$ cat config.mk
export PLATFORM = ihp-sg13g2
export DESIGN_NAME = register_bank_reader
export DESIGN_NICKNAME = d
export VERILOG_FILES = /design/src/rtl/register_bank_reader_pkg.sv /design/src/rtl/register_bank_reader_addr_decoder.sv /design/src/rtl/register_bank_reader.sv
export SDC_FILE = /design/constraint.sdc
export NUM_CORES = 1
export LEC_CHECK = 0
export ABC_AREA = 0
export ABC_CLOCK_PERIOD_IN_PS = 1900
export BUFFER_PORTS_ARGS = -buffer_cell sg13g2_buf_2
export CAP_MARGIN = 20
export CORE_AREA = 35 35 98 101
export CTS_CLUSTER_DIAMETER = 80
export CTS_CLUSTER_SIZE = 8
export DETAILED_ROUTE_END_ITERATION = 10
export DIE_AREA = 0 0 133 136
export PLACE_DENSITY = 0.75
export SYNTH_ARGS = -nofsm -noshare
export SYNTH_HDL_FRONTEND = slang
export SYNTH_SLANG_ARGS = --single-unit
$ cat constraint.sdc
create_clock -name i_clock -period 1.9 [get_ports i_clock]
set_input_delay 0.19 -clock i_clock [delete_from_list [all_inputs] [get_ports i_clock]]
set_output_delay 0.19 -clock i_clock [all_outputs]
set_load 0.005 [all_outputs]
$ cat src/rtl/register_bank_reader_pkg.sv
// Shared definitions for the register bank read sequencer: FSM state encoding,
// settle counter sizing and a small address helper.
package register_bank_reader_pkg;

  // FSM states; the fourth encoding is unreachable and recovers to idle.
  typedef enum logic [1:0] {
    StIdle    = 2'd0,
    StSelect  = 2'd1,
    StHold    = 2'd2,
    StIllegal = 2'd3
  } reader_state_e;

  // Settle counter width covers the legal SETTLE range 1..15.
  localparam int unsigned SettleW   = 4;
  localparam int unsigned SettleMax = 15;

  // Next register address in a burst; wraps from the top register to zero.
  function automatic logic [7:0] next_addr(input logic [7:0] addr, input int unsigned addr_w);
    logic [7:0] sum;
    logic [7:0] mask;
    sum  = addr + 8'd1;
    mask = 8'((32'd1 << addr_w) - 32'd1);
    return sum & mask;
  endfunction

endpackage

$ cat src/rtl/register_bank_reader_addr_decoder.sv
// Binary-to-one-hot address decoder with an enable. With the enable low the
// output is all-zero, so at most one register ever drives the shared bus.
// Kept generic so the write-side sequencer can reuse it.
module register_bank_reader_addr_decoder
  import register_bank_reader_pkg::*;
#(
  parameter int unsigned ADDR_W = 2
) (
  input  logic                     i_en,
  input  logic [ADDR_W-1:0]        i_addr,
  output logic [(2**ADDR_W)-1:0]   o_onehot
);

  // Drive exactly one select bit when enabled, none otherwise.
  always_comb begin
    o_onehot = '0;
    if (i_en) begin
      o_onehot[i_addr] = 1'b1;
    end
  end

endmodule

$ cat src/rtl/register_bank_reader.sv
// Read-side sequencer for the register bank on the shared data bus.
// Accepts a burst request (start address, length-1), selects one register at
// a time with a one-hot read enable, waits SETTLE cycles for the bus, captures
// the byte and offers it to the consumer over valid/ready.
module register_bank_reader
  import register_bank_reader_pkg::*;
#(
  parameter int unsigned WIDTH  = 8,
  parameter int unsigned ADDR_W = 2,
  parameter int unsigned SETTLE = 1   // legal range 1..15
) (
  input  logic                   i_clock,
  input  logic                   i_reset,
  input  logic                   i_req_valid,
  output logic                   o_req_ready,
  input  logic [ADDR_W-1:0]      i_req_addr,
  input  logic [ADDR_W-1:0]      i_req_len,
  output logic [(2**ADDR_W)-1:0] o_rd_en,
  input  logic [WIDTH-1:0]       i_bus_data,
  output logic [WIDTH-1:0]       o_out_data,
  output logic                   o_out_valid,
  input  logic                   i_out_ready,
  output logic                   o_out_last,
  output logic                   o_busy
);

  // Counter reload: SELECT lasts SETTLE cycles, capture happens when it hits 0.
  localparam logic [SettleW-1:0] SettleLoad = SettleW'(SETTLE - 1);

  reader_state_e       r_state;
  reader_state_e       w_state_next;

  logic [ADDR_W-1:0]   r_addr;
  logic [ADDR_W-1:0]   r_remaining;
  logic [SettleW-1:0]  r_settle_cnt;
  logic [WIDTH-1:0]    r_out_data;
  logic                r_out_valid;
  logic                r_out_last;

  logic                w_accept;
  logic                w_capture;
  logic                w_handshake;
  logic                w_advance;
  logic                w_sel_en;
  logic                w_settle_done;
  logic                w_last_beat;
  logic [ADDR_W-1:0]   w_addr_inc;

  assign w_settle_done = (r_settle_cnt == '0);
  assign w_last_beat   = (r_remaining == '0);
  assign w_addr_inc    = ADDR_W'(next_addr(8'(r_addr), ADDR_W));

  // State register with synchronous reset.
  always_ff @(posedge i_clock) begin
    if (i_reset) begin
      r_state <= StIdle;
    end else begin
      r_state <= w_state_next;
    end
  end

  // Next-state logic; the unused encoding falls back to idle.
  always_comb begin
    w_state_next = r_state;
    case (r_state)
      StIdle: begin
        if (i_req_valid) begin
          w_state_next = StSelect;
        end
      end
      StSelect: begin
        if (w_settle_done) begin
          w_state_next = StHold;
        end
      end
      StHold: begin
        if (r_out_valid && i_out_ready) begin
          w_state_next = w_last_beat ? StIdle : StSelect;
        end
      end
      default: begin
        w_state_next = StIdle;
      end
    endcase
  end

  // State-decoded outputs and internal strobes.
  always_comb begin
    o_req_ready = 1'b0;
    o_busy      = 1'b1;
    w_sel_en    = 1'b0;
    w_accept    = 1'b0;
    w_capture   = 1'b0;
    w_handshake = 1'b0;
    case (r_state)
      StIdle: begin
        o_req_ready = 1'b1;
        o_busy      = 1'b0;
        w_accept    = i_req_valid;
      end
      StSelect: begin
        w_sel_en  = 1'b1;
        w_capture = w_settle_done;
      end
      StHold: begin
        // out_ready only matters while a byte is actually on offer.
        w_handshake = r_out_valid && i_out_ready;
      end
      default: begin
        o_busy = 1'b1;
      end
    endcase
    w_advance = w_handshake && !w_last_beat;
  end

  // Burst bookkeeping: latch the request, then step address and count per beat.
  always_ff @(posedge i_clock) begin
    if (i_reset) begin
      r_addr      <= '0;
      r_remaining <= '0;
    end else if (w_accept) begin
      r_addr      <= i_req_addr;
      r_remaining <= i_req_len;
    end else if (w_advance) begin
      r_addr      <= w_addr_inc;
      r_remaining <= r_remaining - ADDR_W'(1);
    end
  end

  // Settle counter: reloaded at the start of each beat, counts down in SELECT.
  always_ff @(posedge i_clock) begin
    if (i_reset) begin
      r_settle_cnt <= '0;
    end else if (w_accept || w_advance) begin
      r_settle_cnt <= SettleLoad;
    end else if (w_sel_en && !w_settle_done) begin
      r_settle_cnt <= r_settle_cnt - SettleW'(1);
    end
  end

  // Output register: capture the bus on the final settle cycle, hold until taken.
  always_ff @(posedge i_clock) begin
    if (i_reset) begin
      r_out_data  <= '0;
      r_out_valid <= 1'b0;
      r_out_last  <= 1'b0;
    end else if (w_capture) begin
      r_out_data  <= i_bus_data;
      r_out_valid <= 1'b1;
      r_out_last  <= w_last_beat;
    end else if (w_handshake) begin
      r_out_valid <= 1'b0;
    end
  end

  assign o_out_data  = r_out_data;
  assign o_out_valid = r_out_valid;
  assign o_out_last  = r_out_last;

  // Read enable is only ever driven while selecting, and always one-hot.
  register_bank_reader_addr_decoder #(
    .ADDR_W (ADDR_W)
  ) u_rd_decoder (
    .i_en     (w_sel_en),
    .i_addr   (r_addr),
    .o_onehot (o_rd_en)
  );

endmodule

Word-level counts from Yosys, hierarchy flattened
Cells that the tools add are included.
- reduce and logical (&&, ||, !) cells: 14
- add/subtract/negate cells: 3
- eq/ne operators: 5
- mux-type cells: 20
- magnitude comparators: 2
- operator list (cell ; count):
    $mux 2 ; 7
    $mux 1 ; 10
    $ne 2x2->1 const B ; 3
    $pmux 2 s3 ; 1
    $logic_and 1x1->1 ; 4
    $logic_not 2->1 ; 2
    $logic_not 4->1 ; 1
    $mux 4 ; 1
    $reduce_bool 2->1 ; 2
    $sub 4x1->4 const B ; 1
    $lt 2x3->1 const B ; 1
    $reduce_and 3->1 ; 1
    $add 2x1->2 const B ; 1
    $demux 1 s2 ; 1
    $eq 2x1->1 const B ; 1
    $eq 2x2->1 const B ; 1
    $ge 2x1->1 const B ; 1
    $logic_not 1->1 ; 2
    $reduce_or 2->1 ; 1
    $sub 2x1->2 const B ; 1
    $logic_or 1x1->1 ; 1
- output and inout port bits: 16
- bits of input ports: 16
- flip-flop bits (word level): 20
- word-level logic and storage cells: 51

Logic depth before layout (Yosys ltp)
Gate-level depths: netlist of the first run.
- depth after elaboration: 5
- mapped depth: 5
- depth with buffers taken out: 4

Modules after synthesis
A second synthesis of the first run with hierarchy kept.
- cells, all modules: 112
- area total of the unflattened synthesis: 1901.5 um^2
- modules (own cells, without submodules) (module ; times used ; area each (um^2) ; cells each ; seq. area each (um^2)):
    register_bank_reader ; 1 ; 1839.8 ; 106 ; 979.8
    register_bank_reader_addr_decoder ; 1 ; 61.7 ; 6 ; 0.0

Least setup slack after synthesis of the first run
Ideal clock, no wire load.
- kind: reg-to-reg
- start point: register r_settle_cnt[0]
- end point: register r_out_data[0], in the netlist o_out_data[0]
- data required time: 1.773 ns
- stages on the path, launching flop included: 6
- library setup time: 0.127 ns
- path buffers: 1
- path slack: 1.028 ns
- arrival time: 0.745 ns
- clock period less this slack: 0.872 ns
- cells stage by stage: dfrbpq_1 > nor4_2 > and2_1 > buf_8 > nand2_2 > a21oi_2
- longest elaborated chain between the ends: 2
- RTL lines (what ; line ; text):
    from (decl) ; register_bank_reader.sv:35 ; logic [SettleW-1:0] r_settle_cnt;
    from (signal assigned) ; register_bank_reader.sv:135 ; r_settle_cnt <= SettleLoad;
    from (signal assigned) ; register_bank_reader.sv:137 ; r_settle_cnt <= r_settle_cnt - SettleW'(1);
    $logic_not 4->1 ; register_bank_reader.sv:49 ; assign w_settle_done = (r_settle_cnt == '0);
    $mux 1 ; register_bank_reader.sv:95 ; case (r_state)
    to (signal assigned) ; register_bank_reader.sv:148 ; r_out_data <= i_bus_data;
    to (decl) ; register_bank_reader.sv:36 ; logic [WIDTH-1:0] r_out_data;
No other way between the ends.
A chain may end at the register's enable or synchronous reset.

Final worst setup path of the first run
- start point: register r_settle_cnt[0]
- end point: register r_out_data[5], in the netlist o_out_data[5]
Same word-level chain as after synthesis.

==> out/metrics.cfg, run 1 <==
[power]
power_density_nw_per_um2 = 444
total_leakage_power_nw = 97.7
power.ir.vdd_worst_mv = 7.83

[floorplanning]
chipHeight_um = 136
die_outline_area_sq_um = 18100
fp-row-count = 16
num_io_pins = 32
initial_core_util = 0.497
coreArea_sq_um = 3800
floorplan.tapcells = 0
fp.dieW_um = 133

[finish]
filler_cell_count_in_the_final_layout = 216
insertedDiodeCount = 0
fraction_of_layout_instances_using_a_drive_strength_above_1 = 0.347
area.growth.synth_to_final_pct = 24.9
finalNetCount = 188
register_area_sq_um = 980
multiInputGateArea_sq_um = 840
final_util = 0.621

[clocking]
hold_buffers = 0
cts.sinks = 20
root_buffer_cell = sg13g2_buf_2
cts_repair_resize_count = 0
clock_buffer_depth = 2
clkLatencyLatePin_ps = 190
ctsHtreeMaxLevel = 2
number_of_buffers_added_by_the_clock_tree_synthesis_step = 5
post_cts.repair.setup_buffers = 0
cts.reportedPaths.clkPinSlew_ps = 60
tritoncts = done

[timing]
setup_total_negative_slack_ps = 0
max_clock_freq_mhz = 827
worst_clock_skew_ps = 8.60
setup_repair_after_global_routing_missed_its_margin = false
min_clock_period_post_route_ps = 1210
worst_slew_margin_rel = 0.906
hold_violations = 0
setup-violations-final = 0
drv_fanout = 0
post-route-period-util = 0.636
report.final.slew_viol_count = 0
worst_slew_pin_slew_ps = 237

[synthesis]
synthesis.yosys.warnings = 1
syn_area_sq_um = 1890
syn-instance-count = 112
yosys.cell_types.count = 25
synth_register_bits = 20
ys_seq_area_frac = 0.518
postSynthAreaPerCell_sq_um = 16.9

[setup_path]
timing.critical_path.arrival_ps = 1270
critical_path_end_type = flop
critical_path_required_ps = 1960
crit_path_start_kind = flop
critical_path_class = flop to flop
critical_path_peak_fanout = 8

[routing]
vias = 896
drt-wirelength-per-cell_um = 24.1
routed_wl_metal4_um = 67
postRouteAntennaNets = 0
metal2_wirelength_um = 2330
routed_wl_um = 4100
drt_iter0_drc = 51
metal3RoutedLength_um = 1710
detail_route.first_pass.iterations = 4
drc_errors = 0
routed_via_density = 5.27

[global_route]
grt.overflow.total = 0
number_of_antenna_violations_at_the_first_check_in_global_routing = 0
grt_max_degree = 9
number_of_global_route_vias_before_repair = 920
total_track_usage = 0.0320
first_pass_grt_wire_length_um = 6020

[run_status]
outcome = complete, no violations

[place]
detailed_place_hpwl_um = 3470
portBuffers = 31
finalWeightedCongestion = 0.526

[hold_path]
worstHoldPathType = input port to flop

[job]
max_cap_violations = 0

[critical path: stages, from the launching register on]
cell	delay, ps
sg13g2_dfrbpq_1	240
sg13g2_nor4_2	240
sg13g2_and2_1	180
sg13g2_buf_1	230
sg13g2_nand2_2	110
sg13g2_a21oi_2	80
[state kept, by name, indices dropped and copies added (netlist names)]
name / cells
o_out_data: 8
r_addr: 2
r_remaining: 2
r_settle_cnt: 4
o_out_valid: 1
o_out_last: 1
r_state: 2
[cell usage in the layout (no fill, tap or decap)]
cell / count
sg13g2_xnor2_1: 2
sg13g2_nor3_1: 8
sg13g2_nand2_1: 11
sg13g2_or4_2: 1
sg13g2_nand2b_1: 4
sg13g2_and2_1: 1
sg13g2_tiehi: 20
sg13g2_nor4_1: 2
sg13g2_nand3b_1: 1
sg13g2_nand2b_2: 1
sg13g2_dfrbpq_1: 20
sg13g2_nand3_1: 1
sg13g2_o21ai_1: 7
sg13g2_nor2_2: 1
sg13g2_or2_1: 1
sg13g2_nand2_2: 10
sg13g2_nor2b_1: 3
sg13g2_buf_2: 36
sg13g2_a21oi_1: 13
sg13g2_nor4_2: 1
sg13g2_nor2_1: 5
sg13g2_a21o_1: 1
sg13g2_a21oi_2: 9
sg13g2_buf_1: 5
sg13g2_inv_1: 6
[cell type report]
cell class,count,share of cell area
clock buffer,5,0.0192
inverter,6,0.0138
multi-input combinational,83,0.356
sequential,20,0.415
tie,20,0.0615
timing repair buffer,36,0.135
[where the power goes]
| group | total (mW) | switching (mW) | internal [mW] |
|---|---|---|---|
| sequential | 0.670 | 0.0293 | 0.641 |
| clock | 0.138 | 0.0857 | 0.0524 |
| combinational | 0.240 | 0.136 | 0.104 |
[metrics by stage]
step	hold slack [ps]	area [sq um]	total power, mW	worst slack, ps	cells
floorplan	240	2030	0.830	1030	131
global placement	294	2320	0.910	789	165
detailed placement	295	2320	0.923	709	165
CTS	130	2360	1.06	688	170
global route	122	2360	1.10	627	170
finish	141	2360	1.05	691	170
[worst paths after layout]
path / from / endpoint / slack (ps) / cells past startpoint
worst max-delay path: r_settle_cnt[0] / o_out_data[5] / 690 / 5
worst max register to register: r_settle_cnt[0] / o_out_data[5] / 690 / 5
worst min-delay path: i_reset / r_remaining[1] / 140 / 2
worst min register to register: o_out_data[7] / o_out_data[7] / 310 / 2
[Yosys cell counts]
cell type | count | share of area
sg13g2_o21ai_1 | 7 | 0.034
sg13g2_nor4_2 | 1 | 0.012
sg13g2_dfrbpq_1 | 20 | 0.52
sg13g2_buf_1 | 1 | 0.0038
sg13g2_nor2b_1 | 3 | 0.014
sg13g2_nand2b_1 | 4 | 0.019
sg13g2_or4_2 | 1 | 0.0086
sg13g2_and2_1 | 1 | 0.0048
sg13g2_tiehi | 1 | 0.0038
sg13g2_nor2_1 | 5 | 0.019
sg13g2_or2_1 | 1 | 0.0048
sg13g2_xnor2_1 | 2 | 0.015
sg13g2_inv_1 | 6 | 0.017
sg13g2_nor3_1 | 8 | 0.038
sg13g2_nor2_2 | 1 | 0.0058
sg13g2_a21oi_1 | 13 | 0.062
sg13g2_nand2_1 | 11 | 0.042
sg13g2_nor4_1 | 2 | 0.012
sg13g2_a21oi_2 | 9 | 0.069
sg13g2_nand3_1 | 1 | 0.0048
sg13g2_nand2_2 | 10 | 0.058
sg13g2_nand3b_1 | 1 | 0.0067
sg13g2_a21o_1 | 1 | 0.0067
sg13g2_nand2b_2 | 1 | 0.0077
sg13g2_buf_8 | 1 | 0.012
[cell families (layout without fill, tap and decap cells)]
family                    count (synthesis)  in the layout  synth area share
and+or+nand+nor                          51             51             0.257
AOI/OAI and AO/OA                        30             30             0.172
DFF                                      20             20             0.518
buffers and inverters                     8             47            0.0336
xor gates and xnor gates                  2              2            0.0154
other                                     1             20           0.00384
[metal layers]
metal / up-vias / share of wire / global-route usage
Metal1: 495 / - / -
Metal2: 385 / 0.57 / 0.0827
Metal4: 0 / 0.016 / 0
Metal3: 16 / 0.42 / 0.0494
Metal5: - / 0 / 0
(Power assumes the default switching activity.)
==> run 2, diff against run 1 <==
--- a/config.mk
+++ b/config.mk
@@ -5,16 +5,16 @@
 export SDC_FILE = /design/constraint.sdc
 export NUM_CORES = 1
 export LEC_CHECK = 0
-export ABC_AREA = 0
-export ABC_CLOCK_PERIOD_IN_PS = 1900
+export ABC_AREA = 1
+export ABC_CLOCK_PERIOD_IN_PS = 1000
 export BUFFER_PORTS_ARGS = -buffer_cell sg13g2_buf_2
 export CAP_MARGIN = 20
-export CORE_AREA = 35 35 98 101
+export CORE_MARGIN = 35
+export CORE_UTILIZATION = 46
 export CTS_CLUSTER_DIAMETER = 80
 export CTS_CLUSTER_SIZE = 8
 export DETAILED_ROUTE_END_ITERATION = 10
-export DIE_AREA = 0 0 133 136
-export PLACE_DENSITY = 0.75
+export PLACE_DENSITY = 0.76
 export SYNTH_ARGS = -nofsm -noshare
 export SYNTH_HDL_FRONTEND = slang
 export SYNTH_SLANG_ARGS = --single-unit
==> constraint.sdc (replaced) <==
create_clock -name i_clock -period 1 [get_ports i_clock]
set_input_delay 0.1 -clock i_clock [delete_from_list [all_inputs] [get_ports i_clock]]
set_output_delay 0.1 -clock i_clock [all_outputs]
set_load 0.005 [all_outputs]
==> run 2 against run 1 <==
Effect of this change:
- critical endpoint is now o_rd_en[1]
- highest routed layer unchanged
- critical path type is now flop to output port
- routed wire length shrank 3.8%
- count of clock-buffer cells in the layout is the same
- core utilization grew 4.6 points
==> out/metrics.cfg, run 2 <==
[timing]
drv_fanout = 0  ; unchanged
worst_slew_margin_rel = 0.938  ; +0.0321
hold_violations = 0  ; unchanged
post-route-period-util = 0.937
worst_slew_pin_slew_ps = 156  ; -80.4 ps
setup-violations-final = 0  ; unchanged
worst_clock_skew_ps = 7.64  ; -0.968 ps
report.final.slew_viol_count = 0  ; unchanged
max_clock_freq_mhz = 1070
setup_total_negative_slack_ps = 0  ; unchanged
setup_repair_after_global_routing_missed_its_margin = false
min_clock_period_post_route_ps = 937

[clocking]
ctsHtreeMaxLevel = 2  ; unchanged
root_buffer_cell = sg13g2_buf_2
hold_buffers = 0  ; unchanged
clock_buffer_depth = 2  ; unchanged
clkLatencyLatePin_ps = 190  ; about the same
number_of_buffers_added_by_the_clock_tree_synthesis_step = 5  ; unchanged
cts.reportedPaths.clkPinSlew_ps = 60  ; about the same
tritoncts = done
cts.sinks = 20  ; unchanged

[routing]
routed_via_density = 4.78  ; -9.4%
drt_iter0_drc = 27  ; -47%
detail_route.first_pass.iterations = 4  ; unchanged
drc_errors = 0  ; unchanged
routed_wl_metal4_um = 44  ; -34%
routed_wl_um = 3950  ; -3.8%
metal2_wirelength_um = 2210  ; -5.0%
postRouteAntennaNets = 0  ; unchanged
vias = 874  ; -2.5%
metal3RoutedLength_um = 1690  ; -1.1%
drt-wirelength-per-cell_um = 21.6  ; -11%

[finish]
fraction_of_layout_instances_using_a_drive_strength_above_1 = 0.306  ; -0.0410
filler_cell_count_in_the_final_layout = 191  ; -12%
layout.cells.most_common = sg13g2_buf_2
largest_register_ffs = 8  ; unchanged
area.growth.synth_to_final_pct = 30.6
register_area_sq_um = 983  ; +0.37%
finish.cell_count_without_fillers = 183  ; +7.6%
most-common-layout-cells = sg13g2_buf_2 (39), sg13g2_tiehi (20), sg13g2_inv_1 (19)
multiInputGateArea_sq_um = 709  ; -16%
finalNetCount = 201  ; +6.9%
insertedDiodeCount = 0  ; unchanged

[synthesis]
yosys.cell_types.count = 18  ; -28%
synthFlopType = sg13g2_dfrbpq_1
synth.cells.most_frequent = sg13g2_dfrbpq_1 (20), sg13g2_inv_1 (20), sg13g2_a21oi_1 (17), sg13g2_o21ai_1 (14), sg13g2_nand2_1 (11)
synthDominantAreaCellType = sg13g2_dfrbpq_1
synth_register_bits = 20  ; unchanged
ys_top_cells_by_area = sg13g2_dfrbpq_1 (54%), sg13g2_a21oi_1 (8.5%), sg13g2_o21ai_1 (7.0%)
ys_seq_area_frac = 0.538  ; +0.0196
postSynthAreaPerCell_sq_um = 15.1  ; -11%
syn-instance-count = 121  ; +8.0%
synthesis.yosys.warnings = 1  ; unchanged
synth.top_cell.area_share = 0.538  ; +0.0196
syn_area_sq_um = 1820  ; -3.6%

[power]
power_density_nw_per_um2 = 714  ; +61%
total_leakage_power_nw = 84.5  ; -13%
power.ir.vdd_worst_mv = 13.0  ; +66%

[floorplanning]
fp-row-count = 15  ; -1
initial_core_util = 0.511  ; +0.0138
chipHeight_um = 133  ; -2.3%
num_io_pins = 32  ; unchanged
floorplan.tapcells = 0  ; unchanged
coreArea_sq_um = 3570  ; -6.2%
die_outline_area_sq_um = 17700  ; -2.3%
fp.dieW_um = 133  ; about the same

[place]
portBuffers = 31  ; unchanged
finalWeightedCongestion = 0.512  ; -2.6%
detailed_place_hpwl_um = 3340  ; -3.7%
place.detailed.instances = 175  ; +6.1%

[global_route]
number_of_antenna_violations_at_the_first_check_in_global_routing = 0  ; unchanged
grt.overflow.total = 0  ; unchanged
grt_max_degree = 9  ; unchanged
total_track_usage = 0.0299  ; -0.00214
first_pass_grt_wire_length_um = 5610  ; -6.8%
number_of_global_route_vias_before_repair = 850  ; -7.6%

[hold_path]
worstHoldPathType = input port to flop

[run_status]
outcome = complete, no violations

[setup_path]
rrSetupSlack_ps = 90  ; -600 ps
crit_path_start_kind = flop
critical_path_end_type = output port
critical_path_peak_fanout = 5  ; -3
critical_path_required_ps = 900  ; -1060 ps
critical_path_class = flop to output port
timing.critical_path.arrival_ps = 840  ; -430 ps

[job]
max_cap_violations = 0  ; unchanged

-- run 2: cell type report --
class | count | area share
repair buffers | 41 | 0.154
flip-flops and latches | 20 | 0.413
tie cells | 20 | 0.0610
inverters | 22 | 0.0542
multi-input cells | 75 | 0.298
clock buffers | 5 | 0.0191
-- run 2: per-layer routing --
metal,GRT usage,share of wire
Metal2,0.0726,0.56
Metal3,0.0494,0.43
Metal4,0,0.011
Metal5,0,0
-- run 2: what timing repair did --
item | 4_1_cts | 5_1_grt
setup buffers | 0 | 3
pin swaps | 0 | 1
endpoints found under the hold margin | 0 | 0
gates resized for setup | 3 | 9
endpoints found under the setup margin | 4 | 13
-- run 2: path summary, 6_finish.rpt --
check,start,endpoint,depth (start not counted)
setup / recovery,r_state[0],o_rd_en[1],6
hold / removal,i_reset,o_out_valid,2
setup reg to reg,r_settle_cnt[0],o_out_data[3],5
hold reg to reg,r_settle_cnt[3],r_settle_cnt[3],2
-- run 2: metrics by stage --
stage / hold slack (ps) / util / setup WS (ps) / total power [mW] / cell area, sq um
after floorplan: 153 / - / 220 / 1.34 / 1960
after detailed placement: 255 / 0.635 / 65.7 / 1.44 / 2260
final: 49.6 / 0.667 / 63.3 / 1.70 / 2380
after global routing: 26.9 / 0.667 / 3.47 / 1.77 / 2380
after global placement: 250 / 0.635 / 131 / 1.43 / 2260
after CTS: 39.9 / 0.649 / 12.6 / 1.70 / 2310
-- run 2: report_power, final --
part	switching, mW	internal (mW)
clock	0.158	0.0993
combinational	0.139	0.108
sequential	0.0305	1.16
total	0.328	1.37
-- run 2: worst max-delay path, cell delays in order, from the launching register on --
cell and delay, ps:
sg13g2_dfrbpq_2 210, sg13g2_inv_2 40, sg13g2_nor2_2 60, sg13g2_buf_2 110
sg13g2_inv_4 50, sg13g2_nor3_2 80, sg13g2_buf_2 100
-- run 2: cell families after synthesis --
kind of cell | count (synthesis) | synth area share
AND/OR/NAND/NOR | 39 | 0.179
AO/OA/AOI/OAI | 32 | 0.162
buffers and inverters | 25 | 0.0847
flip-flops | 20 | 0.538
XOR/XNOR | 4 | 0.0319
other | 1 | 0.00398
==> run 3, diff against run 2 <==
--- a/config.mk
+++ b/config.mk
@@ -10,11 +10,12 @@
 export BUFFER_PORTS_ARGS = -buffer_cell sg13g2_buf_2
 export CAP_MARGIN = 20
 export CORE_MARGIN = 35
-export CORE_UTILIZATION = 46
+export CORE_UTILIZATION = 47
 export CTS_CLUSTER_DIAMETER = 80
 export CTS_CLUSTER_SIZE = 8
 export DETAILED_ROUTE_END_ITERATION = 10
 export PLACE_DENSITY = 0.76
 export SYNTH_ARGS = -nofsm -noshare
 export SYNTH_HDL_FRONTEND = slang
+export SYNTH_HIERARCHICAL = 1
 export SYNTH_SLANG_ARGS = --single-unit
==> run 3 against run 2 <==
Effect of this change:
- total power fell by 1.4%
- routed wire length rose by 4.9%
- worst setup slack worse by 25 ps
- critical endpoint is now o_rd_en[2]
- global-route usage up 0.22 points
- synthesized cell count rose by 9.9%
- hold slack better by 6.7 ps
- first-iteration DRC count grew 110%
- die area is 1.7% higher
- count of clock-buffer cells in the layout unchanged
- cell count grew 7.1%
==> out/metrics.cfg, run 3 <==
[finish]
final_util = 0.638  ; -0.0295
finish.cell_count_without_fillers = 196  ; +7.1%
most-common-layout-cells = sg13g2_buf_2 (40), sg13g2_tiehi (20), sg13g2_inv_1 (19), sg13g2_nand2_1 (19), sg13g2_dfrbpq_1 (19)
post_route_cell_area_sq_um = 2460  ; +3.5%
largest_register_ffs = 8  ; unchanged
finalNetCount = 214  ; +6.5%
layout.cells.most_common = sg13g2_buf_2
filler_cell_count_in_the_final_layout = 205  ; +7.3%
insertedDiodeCount = 0  ; unchanged
fraction_of_layout_instances_using_a_drive_strength_above_1 = 0.332  ; +0.0256
area.growth.synth_to_final_pct = 27.8

[floorplanning]
initial_core_util = 0.499  ; -0.0119
num_io_pins = 32  ; unchanged
fp.dieW_um = 134  ; +0.83%
die_outline_area_sq_um = 18000  ; +1.7%
floorplan.tapcells = 0  ; unchanged
chipHeight_um = 134  ; +0.83%
fp-row-count = 16  ; +1
coreArea_sq_um = 3860  ; +8.3%

[place]
placedInstanceArea_sq_um = 2360  ; +4.3%
place.detailed.instances = 188  ; +7.4%
detailed_place_hpwl_um = 3520  ; +5.2%
portBuffers = 31  ; unchanged
preCtsSetupSlack_ps = 46.7  ; -19.0 ps
finalWeightedCongestion = 0.529  ; +3.3%

[synthesis]
syn_area_sq_um = 1930  ; +5.8%
ys_seq_area_frac = 0.508  ; -0.0294
synthDominantAreaCellType = sg13g2_dfrbpq_1
synthFlopType = sg13g2_dfrbpq_1
yosysMostFrequentCell = sg13g2_nand2_1
postSynthAreaPerCell_sq_um = 14.5  ; -3.8%
ys_top_cells_by_area = sg13g2_dfrbpq_1 (51%), sg13g2_nand2_1 (7.9%), sg13g2_a21oi_1 (6.6%)
synthesis.yosys.warnings = 4  ; +3
yosys.cell_types.count = 21  ; +3
synth.top_cell.area_share = 0.508  ; -0.0294
synth_register_bits = 20  ; unchanged
syn-instance-count = 133  ; +9.9%
synth.cells.most_frequent = sg13g2_nand2_1 (21), sg13g2_dfrbpq_1 (20), sg13g2_inv_1 (19), sg13g2_nor2_1 (15), sg13g2_a21oi_1 (14)

[setup_path]
timing.critical_path.arrival_ps = 860  ; +20 ps
crit_path_start_kind = flop
critical_path_required_ps = 900  ; about the same
critical_path_peak_fanout = 5  ; unchanged
critical_path_end_type = output port
critical_path_class = flop to output port

[global_route]
number_of_antenna_violations_at_the_first_check_in_global_routing = 0  ; unchanged
grt_max_degree = 9  ; unchanged
grt.overflow.total = 0  ; unchanged
total_track_usage = 0.0321  ; +0.00215
number_of_global_route_vias_before_repair = 975  ; +15%
first_pass_grt_wire_length_um = 6240  ; +11%

[power]
fin_total_pwr_mw = 1.67  ; -1.4%
p_seq_frac = 0.702  ; about the same
power.ir.vdd_worst_mv = 11.3  ; -13%
power.share.switching = 0.193  ; +0.000484
power_report.internal_total_mw = 1.35  ; -1.5%
power_switching_mw = 0.324  ; -1.2%
power_density_nw_per_um2 = 680  ; -4.8%
power.combinational.fraction = 0.140  ; -0.005
total_leakage_power_nw = 101  ; +19%
power_frac_clock = 0.157  ; +0.006

[clocking]
tritoncts = done
cts.sinks = 20  ; unchanged
number_of_buffers_added_by_the_clock_tree_synthesis_step = 5  ; unchanged
clock_buffer_depth = 2  ; unchanged
clkLatencyLatePin_ps = 190  ; about the same
hold_buffers = 0  ; unchanged
cts.reportedPaths.clkPinSlew_ps = 60  ; about the same
ctsHtreeMaxLevel = 2  ; unchanged
root_buffer_cell = sg13g2_buf_2

[routing]
postRouteAntennaNets = 0  ; unchanged
drt_iter0_drc = 57  ; +110%
vias = 963  ; +10%
detail_route.first_pass.iterations = 4  ; unchanged
drc_errors = 0  ; unchanged
routed_wl_um = 4140  ; +4.9%
routed_via_density = 4.91  ; +2.9%
drt-wirelength-per-cell_um = 21.1  ; -2.0%

[timing]
worst_slew_pin_slew_ps = 131  ; -25.0 ps
post-route-period-util = 0.962  ; +0.0248
hold_ws_ps = 56.3  ; +6.71 ps
final.setup.worst_slack_ps = 38.5  ; -24.8 ps
min_clock_period_post_route_ps = 962  ; +24.8 ps
report.final.slew_viol_count = 0  ; unchanged
worst_slew_margin_rel = 0.948  ; +0.00996
worst_clock_skew_ps = 3.64  ; -3.99 ps
hold_violations = 0  ; unchanged
setup_repair_after_global_routing_missed_its_margin = true
max_clock_freq_mhz = 1040  ; -2.6%
setup_total_negative_slack_ps = 0  ; unchanged
drv_fanout = 0  ; unchanged
setup-violations-final = 0  ; unchanged

[run_status]
outcome = complete, no violations

[hold_path]
worstHoldPathType = input port to flop

[job]
max_cap_violations = 0  ; unchanged

[run 3: cell count changes in the layout (fill, tap and decap cells not counted), sizes merged]
cell	delta
nand2	+12
nor2	+5
nor2b	+4
a21oi	-3
inv	+2
o21ai	-2
nand2b	+1
nor3	-3
xor2	-1
xnor2	-2
[run 3: repair_timing]
action                     CTS  global route
setup buffers                0             3
pin swaps                    0             2
setup endpoints to repair    4            14
resized for setup            2             9
[run 3: metal layers]
layer	GRT usage	vias to the layer above	routed length, um	part of all wire
Metal5	0	-	0	0
Metal4	0	0	23	0.0056
Metal3	0.0550	6	1900	0.46
Metal2	0.0752	422	2220	0.54
Metal1	-	535	-	-
[run 3: area by class of cell]
type	count	area, sq um	share of cell area
Tie cell	20	145	0.0590
Timing Repair Buffer	41	361	0.147
Inverter	24	147	0.0597
Multi-Input combinational cell	86	782	0.318
Clock buffer	5	45.4	0.0184
Sequential cell	20	982	0.399
[run 3: cells by family after synthesis]
| kind of cell | count (synthesis) | synth area share |
|---|---|---|
| flip-flops | 20 | 0.508 |
| XOR/XNOR | 1 | 0.00753 |
| buffers and inverters | 26 | 0.0960 |
| AND/OR/NAND/NOR | 58 | 0.254 |
| other | 1 | 0.00377 |
| AO/OA/AOI/OAI | 27 | 0.130 |
[run 3: final timing paths]
check	slack, ps	cells past startpoint	from	to
setup / recovery	40	6	r_state[0]	o_rd_en[2]
hold / removal	60	2	i_reset	o_out_valid
setup reg to reg	80	7	r_state[0]	r_remaining[0]
hold reg to reg	300	2	r_settle_cnt[3]	r_settle_cnt[3]
[run 3: power groups by stage]
stage / Sequential, mW / Clock (mW) / Combinational [mW]
2_1_floorplan: 1.19 / 0 / 0.133
3_3_place_gp: 1.19 / 0 / 0.213
3_5_place_dp: 1.19 / 0 / 0.223
4_1_cts: 1.17 / 0.276 / 0.225
5_1_grt: 1.18 / 0.297 / 0.264
6_report: 1.18 / 0.264 / 0.235
[run 3: worst max-delay path, cell delays in order, from the launching register on]
cell and delay [ps]:
sg13g2_dfrbpq_2 210, sg13g2_inv_4 30, sg13g2_nor2_2 110, sg13g2_buf_2 120
sg13g2_nand2_2 70, sg13g2_nor2_2 50, sg13g2_buf_2 90
